$ cat src/rtl/irq_ctrl.sv
// Interrupt controller: synchronises and edge/level-detects NUM_SRC sources, masks them,
// picks the lowest-index winner and runs a REQ/ACK/EOI handshake with the core.
module irq_ctrl #(
   parameter int                 NUM_SRC     = 8,
   parameter int                 ID_W        = 3,
   parameter int                 SYNC_STAGES = 2,
   parameter logic [NUM_SRC-1:0] EDGE_MASK   = {NUM_SRC{1'b1}},
   parameter logic [NUM_SRC-1:0] MASK_INIT   = {NUM_SRC{1'b0}}
) (
   input  logic               clk,
   input  logic               reset_n,
   input  logic [NUM_SRC-1:0] irq_src,
   input  logic               mask_we,
   input  logic [NUM_SRC-1:0] mask_wd,
   output logic [NUM_SRC-1:0] mask,
   input  logic               kernel_mode,
   output logic               irq,
   input  logic               irq_ack,
   input  logic               eoi,
   output logic [ID_W-1:0]    irq_id,
   output logic [NUM_SRC-1:0] pending,
   output logic               active
);

   typedef enum logic [1:0] {
      ST_IDLE    = 2'd0,
      ST_REQ     = 2'd1,
      ST_SERVICE = 2'd2
   } state_t;

   state_t             state_r, state_nxt_s;
   logic [ID_W-1:0]    id_r, id_nxt_s, win_s;
   logic [NUM_SRC-1:0] smp_s, prev_r, rise_s;
   logic [NUM_SRC-1:0] pend_r, pend_cur_s, pend_nxt_s, ack_clr_s;
   logic [NUM_SRC-1:0] eligible_s, mask_r;
   logic               ack_take_s, irq_r, active_r;

   generate
      if (SYNC_STAGES == 0) begin : g_bypass
         assign smp_s = irq_src;
      end else begin : g_sync
         logic [NUM_SRC-1:0] sync_r [SYNC_STAGES];

         // Synchroniser shift chain for asynchronous sources.
         always_ff @(posedge clk or negedge reset_n) begin
            if (!reset_n) begin
               for (int i = 0; i < SYNC_STAGES; i++) sync_r[i] <= {NUM_SRC{1'b0}};
            end else begin
               sync_r[0] <= irq_src;
               for (int i = 1; i < SYNC_STAGES; i++) sync_r[i] <= sync_r[i-1];
            end
         end

         assign smp_s = sync_r[SYNC_STAGES-1];
      end
   endgenerate

   // Arbitration sees this cycle's new edges so a request can leave IDLE on the edge
   // that also records them in the pending register.
   assign rise_s     = smp_s & ~prev_r;
   assign pend_cur_s = (EDGE_MASK & (pend_r | rise_s)) | (~EDGE_MASK & smp_s);
   assign eligible_s = pend_cur_s & mask_r;
   // A rising edge landing in the ACK cycle survives the clear (set wins).
   assign pend_nxt_s = (EDGE_MASK & ((pend_r & ~ack_clr_s) | rise_s)) | (~EDGE_MASK & smp_s);

   // Lowest-index eligible source wins.
   always_comb begin
      win_s = {ID_W{1'b0}};
      for (int i = NUM_SRC - 1; i >= 0; i--) begin
         if (eligible_s[i]) begin
            win_s = ID_W'(i);
         end else begin
            win_s = win_s;
         end
      end
   end

   // Pending bit cleared by a granted acknowledge (edge sources only).
   always_comb begin
      ack_clr_s = {NUM_SRC{1'b0}};
      for (int i = 0; i < NUM_SRC; i++) begin
         if (ack_take_s && (id_r == ID_W'(i)) && EDGE_MASK[i]) begin
            ack_clr_s[i] = 1'b1;
         end else begin
            ack_clr_s[i] = 1'b0;
         end
      end
   end

   // Handshake next-state logic.
   always_comb begin
      state_nxt_s = state_r;
      id_nxt_s    = id_r;
      ack_take_s  = 1'b0;
      case (state_r)
         ST_IDLE: begin
            if ((|eligible_s) && !kernel_mode) begin
               state_nxt_s = ST_REQ;
               id_nxt_s    = win_s;
            end else begin
               state_nxt_s = ST_IDLE;
            end
         end
         ST_REQ: begin
            if (irq_ack) begin
               state_nxt_s = ST_SERVICE;
               ack_take_s  = 1'b1;
            end else if (!eligible_s[id_r]) begin
               state_nxt_s = ST_IDLE;
            end else begin
               state_nxt_s = ST_REQ;
            end
         end
         ST_SERVICE: begin
            if (eoi) begin
               state_nxt_s = ST_IDLE;
            end else begin
               state_nxt_s = ST_SERVICE;
            end
         end
         default: begin
            state_nxt_s = ST_IDLE;
            id_nxt_s    = {ID_W{1'b0}};
         end
      endcase
   end

   // State, pending, mask and registered handshake outputs.
   always_ff @(posedge clk or negedge reset_n) begin
      if (!reset_n) begin
         state_r  <= ST_IDLE;
         id_r     <= {ID_W{1'b0}};
         prev_r   <= {NUM_SRC{1'b0}};
         pend_r   <= {NUM_SRC{1'b0}};
         mask_r   <= MASK_INIT;
         irq_r    <= 1'b0;
         active_r <= 1'b0;
      end else begin
         state_r  <= state_nxt_s;
         id_r     <= id_nxt_s;
         prev_r   <= smp_s;
         pend_r   <= pend_nxt_s;
         mask_r   <= mask_we ? mask_wd : mask_r;
         irq_r    <= (state_nxt_s == ST_REQ);
         active_r <= (state_nxt_s == ST_SERVICE);
      end
   end

   assign mask    = mask_r;
   assign irq     = irq_r;
   assign irq_id  = id_r;
   assign pending = pend_r;
   assign active  = active_r;

endmodule

$ cat config.mk
export PLATFORM = ihp-sg13g2
export DESIGN_NAME = irq_ctrl
export DESIGN_NICKNAME = d
export VERILOG_FILES = /design/src/rtl/irq_ctrl.sv
export SDC_FILE = /design/constraint.sdc
export NUM_CORES = 1
export LEC_CHECK = 0
export BUFFER_PORTS_ARGS = -buffer_cell sg13g2_buf_2
export CAP_MARGIN = 20
export CORE_MARGIN = 25
export CORE_UTILIZATION = 25
export CTS_BUF_LIST = sg13g2_buf_8
export CTS_CLUSTER_SIZE = 7
export DETAILED_ROUTE_END_ITERATION = 8
export HOLD_SLACK_MARGIN = 0.03
export SYNTH_ARGS = -nofsm -noshare
export SYNTH_HDL_FRONTEND = slang
export SYNTH_SLANG_ARGS = --single-unit
export TNS_END_PERCENT = 30
$ cat constraint.sdc
create_clock -name clk -period 3.4 [get_ports clk]
set_clock_uncertainty 0.1 [all_clocks]
set_input_delay 0 -clock clk [delete_from_list [all_inputs] [get_ports clk]]
set_output_delay 0 -clock clk [all_outputs]
set_load 0.01 [all_outputs]
# After elaboration in Yosys (flattened, before gate mapping)
# Cells that the tools add are included.
# totals
wordCells	72
output_inout_bits	21
input_bits	22
reg_bits	47
# op_classes
n_bitwise	8
n_eq_ne	12
n_lt_le_gt_ge	1
mux	27
reduce_logical	15
# op_table
op	count
3-bit 2-to-1 mux	9
8-bit bitwise AND	3
8-bit NOT	2
8-bit OR	2
1-bit 2-to-1 mux	13
3-bit == test (second input constant)	4
1-bit logical AND	9
8-bit OR reduction	1
3-bit by 2-bit == test with 1-bit output (second input constant)	2
2-bit case mux with 3 select lines	1
3-bit case mux with 2 select lines	1
2-bit by 1-bit == test with 1-bit output (second input constant)	2
2-bit == test (second input constant)	2
3-bit by 4-bit less-than comparator with 1-bit output (second input constant)	1
2-bit 2-to-1 mux	2
1-bit binary-select mux with 3-bit select	1
3-bit by 1-bit == test with 1-bit output (second input constant)	1
3-bit logical NOT	1
2-bit logical NOT	1
2-bit inequality test (second input constant)	1
2-bit AND reduction	1
2-bit OR reduction	1
1-bit logical NOT	1
1-bit NOT	1

# Depth between registers and ports, before layout
# Gate-level depths: netlist of run 1.
# depth
word_depth	14
ltp_mapped	6
depth_no_buf	6

# Least setup slack after synthesis of run 1
# No wires, ideal clock.
# synth_path
path_type	register -> register
start	register g_sync.sync_r (netlist bit smp_s[3])
end	register id_r[0], in the netlist irq_id[0]
path_buffers	0
setup_ns	0.123
required_time_ns	3.177
stages_incl_launch_ff	7
t_arrival_ns	0.940
synth_period_minus_slack_ns	1.163
slack_ns	2.237
cell_sequence	dfrbpq_1 nor2b_1 o21ai_1 nand4_1 o21ai_1 nand2b_1 o21ai_1
# synth_via
elab_chain_len	9
elab_cells_between_ends	13
classes_between	1 x eq/ne; 6 x mux; 3 x bitwise; 3 x reduce/logical
# synth_rtl
element	line_no	text
start, declared	42	logic [NUM_SRC-1:0] sync_r [SYNC_STAGES];
8-bit bitwise AND *	60	assign rise_s = smp_s & ~prev_r;
8-bit OR *	61	assign pend_cur_s = (EDGE_MASK & (pend_r | rise_s)) | (~EDGE_MASK & smp_s);
8-bit bitwise AND *	62	assign eligible_s = pend_cur_s & mask_r;
3-bit 2-to-1 mux (4 in a row)	70	if (eligible_s[i]) begin
3-bit 2-to-1 mux	97	if ((|eligible_s) && !kernel_mode) begin
3-bit case mux with 2 select lines	95	case (state_r)
end signal, assigned	132	id_r <= {ID_W{1'b0}};
end signal, assigned	140	id_r <= id_nxt_s;
end, declared	32	logic [ID_W-1:0] id_r, id_nxt_s, win_s;
# Every way passes the cells marked *; elsewhere a longest branch is shown, timed or not. The select of a mux whose other input is x is not followed.
# A chain may end at the register's enable or synchronous reset.

# Final worst setup path of run 1
# layout_path
start	register g_sync.sync_r (netlist bit smp_s[3])
end	register irq_r, in the netlist irq
# layout_via
elab_chain_len	9
elab_cells_between_ends	12
classes_between	1 x eq/ne; 6 x mux; 3 x bitwise; 2 x reduce/logical
# layout_rtl
element	line_no	text
8-bit bitwise AND *	60	
8-bit OR *	61	
8-bit bitwise AND *	62	
1-bit binary-select mux with 3-bit select	108	end else if (!eligible_s[id_r]) begin
1-bit 2-to-1 mux (implied by the code)	108	
1-bit 2-to-1 mux	108	
2-bit 2-to-1 mux	105	if (irq_ack) begin
2-bit case mux with 3 select lines *	95	
via state_nxt_s[0]	31	state_t state_r, state_nxt_s;
2-bit by 1-bit == test with 1-bit output *	144	irq_r <= (state_nxt_s == ST_REQ);
end signal, assigned	144	
end, declared	36	logic ack_take_s, irq_r, active_r;
# The timed path passes the listed nets; every way through them passes the cells marked *. The select of a mux whose other input is x is not followed.

==> metrics.yaml, run 1 <==
outcome: "completed"
r2r.worst_path.cells: 6
layout.cells.non_filler: 210
hold_path_class: "in -> reg"
layout.nets: 231
die-area_um2: 26010
min_path_cells: 2
synth_fp_nets: 151
cts_made_buffers: 9
reg2reg_to: "irq"
diodes: 0
syn_area_um2: 3095
antenna_left: 0
path_cells: "nor2b_1 -> o21ai_1 -> nand4_1 -> o21ai_1 -> o21ai_1 -> dlygate4sd3_1"
synth_cell_types: 18
ys_seq_area_share_pct: 71.22
core-area_um2: 12100
die_h_um: 161.3
fin_crit_sh_pct: 47.49
rows: 29
dp_worst_setup_slack_ns: 2.099
clk_latency_ns: 0.17
end_kind: "register"
crit_type: "reg -> reg"
grt_pass1_vias: 1231
synth_warnings: 1
dr.pass1.iters: 4
cts-root-buf: "buf_8"
cts_tree: "built"
tightest_slew_ns: 0.2312
fill_cells: 776
final_cell_mix: "45 x dfrbpq_1, 42 x buf_2, 23 x o21ai_1"
ys_ff_latch: 45
min_to: "mask[4]"
crit_arrival_ns: 1.57
cap_violations: 0
io_buffer_count: 42
multi_input_area_um2: 878.2
setup_viol: 0
rsz0062_at_grt: "false"
drv_slew: 0
grt_max_degree: 9
crit_family: "compound AO/OA/AOI/OAI gates"
crit_slowest_cell: "dlygate4sd3_1"
grt-ovfl-total: 0
antenna_found_initial: 0
io_pins: 43
hold_buffers: 22
routed_wl_um: 5755
cp_max_fo: 5
worstPathRequired_ns: 3.35
numClockSinks: 45
relSlewSlack_pct: 90.78
path_buf_inv: 1
start_util_pct: 25.58
finalCriticalPeriod_ns: 1.615
wire_per_inst_um: 27.40
drv_fanout: 0
cts_setup_buffers: 0
fin_total_pwr_uw: 1352
syn_avg_cell_area_um2: 24.00
gp_congestion: 0.5092
gr-usage-all-layers_pct: 3.150
tap_cells: 0
placed_cells: 176
cts_resized: 0
crit_top_cell: "o21ai_1"
via_per_inst: 5.571
crit_path_start_kind: "register"
hold_start: "mask_we"
startpoint: "smp_s[3]"
finalHoldViolCount: 0
dr.first_iter.drc_count: 35
cp_slowest_stage_delay_ns: 0.39
grt_pass1_wl_um: 8647
clk_pin_slew_ns: 0.03
synth_cells: 129
synthToLayoutAreaGrowth_pct: 32.47
r2r_start: "smp_s[3]"
finalWorstSetupSlack_ns: 1.785
final_common_cell: "dfrbpq_1"
leakage_uw: 0.5276
power_density_nw_per_um2: 329.6
clock_path_buffers: 2
drive_gt1_share_pct: 24.29
clock.fmax_ghz: 0.6194
setup_tns_ns: 0
ff2ff_setup_slack_ns: 1.79
die_w_um: 161.3
via_count: 1170
drc: 0
ir_drop_v: 0.002248
cts-htree-levels: 3
seq_area_um2: 2205
dp_hpwl_um: 4525
-- layout make-up --
type | count | share of cell area [%]
multi-input combinational | 82 | 21.42
clock buffer | 9 | 5.177
sequential | 45 | 53.76
inverter | 1 | 0.1327
clock inverter | 3 | 0.3982
timing repair buffer | 70 | 19.12
-- flip-flops by register name, summed over array words and instances (netlist names) --
name / flops
g_sync.sync_r: 8
mask: 8
prev_r: 8
active: 1
irq: 1
smp_s: 8
pending: 8
irq_id: 3
-- worst max-delay path by stage --
stage	slack, ns	cells after the start	to
2_1_floorplan	2.24	6	irq_id[0]
6_report	1.79	6	irq
4_1_cts	1.82	6	irq
3_5_place_dp	2.10	6	irq_id[1]
3_3_place_gp	2.14	6	irq_id[0]
5_1_grt	1.67	6	irq
-- worst register-to-register path, delay by kind of cell (launching register included) --
family / cells / stage delay, ns
DFF: 1 / 0.18
AOI/OAI and AO/OA: 3 / 0.55
and+or+nand+nor: 2 / 0.29
buffers and inverters: 1 / 0.39
-- synthesized netlist by cell type, drive strengths merged --
library cell  number  area share [%]
mux4               2             2.5
a22oi              1            0.35
nand3b             1            0.41
inv                1            0.18
nand2              6             1.4
nand2b            15             4.4
and2               2            0.59
buf                1            0.23
o21ai             23             6.7
nand4              2            0.70
mux2               9             5.3
nor2               2            0.47
nand3              4             1.2
dfrbpq            45              71
nor2b             10             2.9
or2                2            0.59
a21oi              2            0.59
nor3               1            0.29
-- per-stage QoR --
stage | area, µm² | hold WS, ns | utilization (%)
2_1_floorplan | 3095 | -0.06777 | -
3_3_place_gp | 3513 | -0.008700 | 29.03
3_5_place_dp | 3513 | -0.008599 | 29.03
4_1_cts | 4101 | 0.05164 | 33.88
5_1_grt | 4101 | 0.05419 | 33.88
6_report | 4101 | 0.04673 | 33.88
-- power breakdown --
group / switching (µW) / internal (µW)
Combinational: 89.8 / 124
Clock: 125 / 197
Sequential: 44.8 / 771
-- routing by layer --
| layer | up-vias | global-route usage (%) | routed length, µm |
|---|---|---|---|
| Metal5 | - | 0 | 0 |
| Metal4 | 0 | 0 | 56 |
| Metal3 | 12 | 5.097 | 2559 |
| Metal2 | 505 | 7.802 | 3139 |
| Metal1 | 653 | - | - |
-- cells by family (layout without fill, tap and decap cells) --
family          count (synthesis)  count (layout)  synth area share (%)
compound gates                 26              26                 7.678
buf+inv                         2              83                0.4103
flops                          45              45                 71.22
mux                            11              11                 7.737
simple gates                   45              45                 12.95
(Power assumes the default switching activity.)
==> run 2, diff against run 1 <==
- clock period: 3.4 -> 1.5 ns (I/O delays scaled with it)
==> metrics.yaml, run 2 (same netlist as run 1, synthesis figures left out) <==
fin_hold_ws_ns: 0.04457
setup_viol: 0
grt_pass1_vias: 1302
place_area_um2: 3520
relSlewSlack_pct: 90.61
fin_crit_sh_pct: 90.04
tightest_slew_ns: 0.2354
setup_tns_ns: 0
cts_setup_buffers: 0
dr.pass1.iters: 4
cts-root-buf: "buf_8"
die_h_um: 161.3
end_kind: "register"
fill_cells: 778
drc: 0
grt_max_degree: 9
tap_cells: 0
numClockSinks: 45
die-area_um2: 26010
drv_slew: 0
cp_max_fo: 5
power_density_nw_per_um2: 747.3
finalCriticalPeriod_ns: 1.351
p_int_uw: 2461
routed_wl_um: 5848
crit_path_start_kind: "register"
seq_power_share_pct: 60.6
grt_pass1_wl_um: 8985
share_comb_of_total_power_pct: 15.4
final_util_pct: 33.81
startpoint: "smp_s[3]"
layout.nets: 231
wire_per_inst_um: 27.85
r2r_start: "smp_s[3]"
netSwitchingPower_uw: 595.8
crit_type: "reg -> reg"
gr-usage-all-layers_pct: 3.283
dr.first_iter.drc_count: 25
finalHoldViolCount: 0
cts_made_buffers: 9
rows: 29
rsz0062_at_grt: "false"
leakage_uw: 0.5285
outcome: "completed"
clock.fmax_ghz: 0.7404
start_util_pct: 25.58
clock_path_buffers: 2
diodes: 0
clk_latency_ns: 0.17
io_buffer_count: 42
hold_start: "mask_we"
final_common_cell: "dfrbpq_1"
drv_fanout: 0
clk_pin_slew_ns: 0.03
gp_congestion: 0.5095
ir_drop_v: 0.007486
io_pins: 43
p_sw_share_pct: 19.49
cap_violations: 0
synthToLayoutAreaGrowth_pct: 32.18
die_w_um: 161.3
cts_resized: 0
grt-ovfl-total: 0
via_per_inst: 5.538
final_cell_area_um2: 4091
clock_power_share_pct: 24.0
antenna_left: 0
hold_path_class: "in -> reg"
drive_gt1_share_pct: 24.29
core-area_um2: 12100
hold_buffers: 21
antenna_found_initial: 0
final_cell_mix: "45 x dfrbpq_1, 42 x buf_2, 23 x o21ai_1"
via_count: 1163
dp_hpwl_um: 4588
crit_arrival_ns: 1.29
worstPathRequired_ns: 1.44
cts-htree-levels: 3
cts_tree: "built"
[run 2: cell count changes in the layout (fill, tap and decap cells not counted), sizes merged]
| cell | change |
|---|---|
| dlygate4sd3 | -1 |
| buf | +1 |
[run 2: area by class of cell]
class                   instances  area, µm²  area share (%)
inverters                       1      5.443          0.1330
multi-input cells              82      878.2           21.46
clock inverters                 3      16.33          0.3991
flip-flops and latches         45       2205           53.88
repair buffers                 70      774.7           18.94
clock buffers                   9      212.3           5.188
[run 2: metrics by stage]
step | worst slack, ns | total power [µW] | cells
after global placement | 0.2425 | 2292 | 177
after detailed placement | 0.1870 | 2302 | 177
after global routing | 0.02057 | 3189 | 210
after CTS | 0.1740 | 3090 | 210
final | 0.1494 | 3058 | 210
after floorplan | 0.3373 | 2100 | 129
[run 2: worst max-delay path, stage by stage (launching register included)]
cell      delay (ns)
dfrbpq_1        0.17
nor2b_1         0.08
o21ai_1         0.20
nand4_1         0.23
o21ai_1         0.27
nand3_1         0.13
o21ai_1         0.05
[run 2: power by group through the flow]
stage               clock network (µW)  logic (µW)  registers [µW]
floorplan                            0         241            1860
finish                             735         470            1850
global placement                     0         430            1860
CTS                                755         479            1860
global route                       799         518            1870
detailed placement                   0         434            1870
[run 2: path summary, 6_finish.rpt]
path                       slack [ns]  cells after the start                end
max                              0.15                      6          irq_id[0]
min                              0.04                      2            mask[7]
max reg2reg                      0.15                      6          irq_id[0]
min reg2reg                      0.09                      0           smp_s[0]
max in group asynchronous        0.51                      4            mask[1]
min in group asynchronous        0.28                      2  g_sync.sync_r[12]
[run 2: metal layers]
layer | up-vias | wire length (µm) | global-route usage, %
Metal1 | 652 | - | -
Metal2 | 503 | 3105 | 7.506
Metal3 | 8 | 2641 | 5.500
Metal4 | 0 | 100 | 0.3831
Metal5 | - | 0 | 0
==> run 3, diff against run 2 <==
- CELL_PAD_IN_SITES_DETAIL_PLACEMENT: unset -> 0
- CELL_PAD_IN_SITES_GLOBAL_PLACEMENT: unset -> 1
- PLACE_DENSITY_LB_ADDON: unset -> 0.1
==> metrics.yaml, run 3 (same netlist as run 1, synthesis figures left out) <==
cts_made_buffers: 9
synthToLayoutAreaGrowth_pct: 32.47
via_count: 1190
clk_pin_slew_ns: 0.03
grt-ovfl-total: 0
cts_tree: "built"
outcome: "completed"
gp_congestion: 0.5123
ir_drop_v: 0.006167
share_comb_of_total_power_pct: 15.7
gr-usage-all-layers_pct: 3.386
die_w_um: 161.3
drv_fanout: 0
via_per_inst: 5.613
drv_slew: 0
final_common_cell: "dfrbpq_1"
clock_path_buffers: 2
wl_metal3_um: 2927
drc: 0
fin_hold_ws_ns: 0.04876
routed_wl_um: 6116
wl_metal4_um: 20
layout.nets: 233
final_cell_mix: "45 x dfrbpq_1, 44 x buf_2, 23 x o21ai_1"
start_util_pct: 25.58
dr.pass1.iters: 3
hold_path_class: "in -> reg"
crit_arrival_ns: 1.31
drive_gt1_share_pct: 25.00
seq_power_share_pct: 60.1
core-area_um2: 12100
power_density_nw_per_um2: 751.6
netSwitchingPower_uw: 613.6
crit_slowest_cell: "nand4_1"
crit_top_cell: "o21ai_1"
cap_violations: 0
antenna_found_initial: 0
fin_crit_sh_pct: 90.41
path_buf_inv: 1
cts-htree-levels: 3
tap_cells: 0
finalWorstSetupSlack_ns: 0.1439
crit_path_start_kind: "register"
die-area_um2: 26010
top_layer: "Metal4"
crit_family: "compound AO/OA/AOI/OAI gates"
finalHoldViolCount: 0
diodes: 0
worstPathRequired_ns: 1.45
leakage_uw: 0.5273
path_cells: "nor2b_1 -> o21ai_1 -> nand4_1 -> o21ai_1 -> buf_2 -> nand3_1 -> o21ai_1"
p_sw_share_pct: 19.91
numClockSinks: 45
antenna_left: 0
grt_pass1_wl_um: 9194
cts-root-buf: "buf_8"
wire_per_inst_um: 28.85
die_h_um: 161.3
grt_pass1_vias: 1328
io_pins: 43
dr.first_iter.drc_count: 25
finalCriticalPeriod_ns: 1.356
dp_hpwl_um: 4761
cp_max_fo: 5
relSlewSlack_pct: 89.43
clock_power_share_pct: 24.2
clk_latency_ns: 0.18
wl_metal2_um: 3168
io_buffer_count: 42
grt_max_degree: 9
crit_type: "reg -> reg"
setup_tns_ns: 0
end_kind: "register"
dp_worst_setup_slack_ns: 0.1082
clock.fmax_ghz: 0.7374
fin_total_pwr_uw: 3082
setup_viol: 0
rows: 29
p_int_uw: 2468
tightest_slew_ns: 0.2651
cp_slowest_stage_delay_ns: 0.24
run 3: final timing paths:
| path | start | endpoint | slack, ns | cells past startpoint |
|---|---|---|---|---|
| max reg2reg | smp_s[3] | irq_id[0] | 0.14 | 7 |
| max in group asynchronous | reset_n | active | 0.93 | 3 |
| min in group asynchronous | reset_n | pending[7] | 0.07 | 2 |
| min reg2reg | g_sync.sync_r[9] | smp_s[1] | 0.09 | 0 |
| max | smp_s[3] | irq_id[0] | 0.14 | 7 |
| min | mask_we | mask[6] | 0.05 | 2 |
run 3: cell type report:
cell class | count | area [µm²]
clock buffers | 9 | 212.3
clock inverters | 3 | 16.33
fillers | 776 | 8002
inverters | 1 | 5.443
multi-input cells | 82 | 878.2
flip-flops and latches | 45 | 2205
repair buffers | 72 | 783.8
run 3: worst reg2reg max path: stages (launching register included):
cell and delay, ns:
dfrbpq_1 0.17, nor2b_1 0.08, o21ai_1 0.23, nand4_1 0.24, o21ai_1 0.15, buf_2 0.13
nand3_1 0.08, o21ai_1 0.05
run 3: power groups by stage:
stage          clock network (µW)  registers (µW)  logic [µW]
5_1_grt                       813            1870         539
3_3_place_gp                    0            1870         443
2_1_floorplan                   0            1860         241
4_1_cts                       761            1850         491
6_report                      744            1850         485
3_5_place_dp                    0            1870         446
run 3: stage by stage:
stage | util [%] | instances | area, µm²
after floorplan | - | 129 | 3095
after global placement | 29.16 | 178 | 3529
after detailed placement | 29.16 | 178 | 3529
after CTS | 33.75 | 210 | 4084
after global routing | 33.88 | 212 | 4101
final | 33.88 | 212 | 4101
run 3: what timing repair did:
action                                  CTS  global route
hold buffers                             20             0
endpoints found under the setup margin    0             2
resized for setup                         0             0
setup buffers                             0             2
endpoints found under the hold margin    19             0
run 3: layer usage:
layer	up-vias	GRT usage, %
Metal1	655	-
Metal4	0	0
Metal5	-	0
Metal2	529	8.168
Metal3	6	5.647
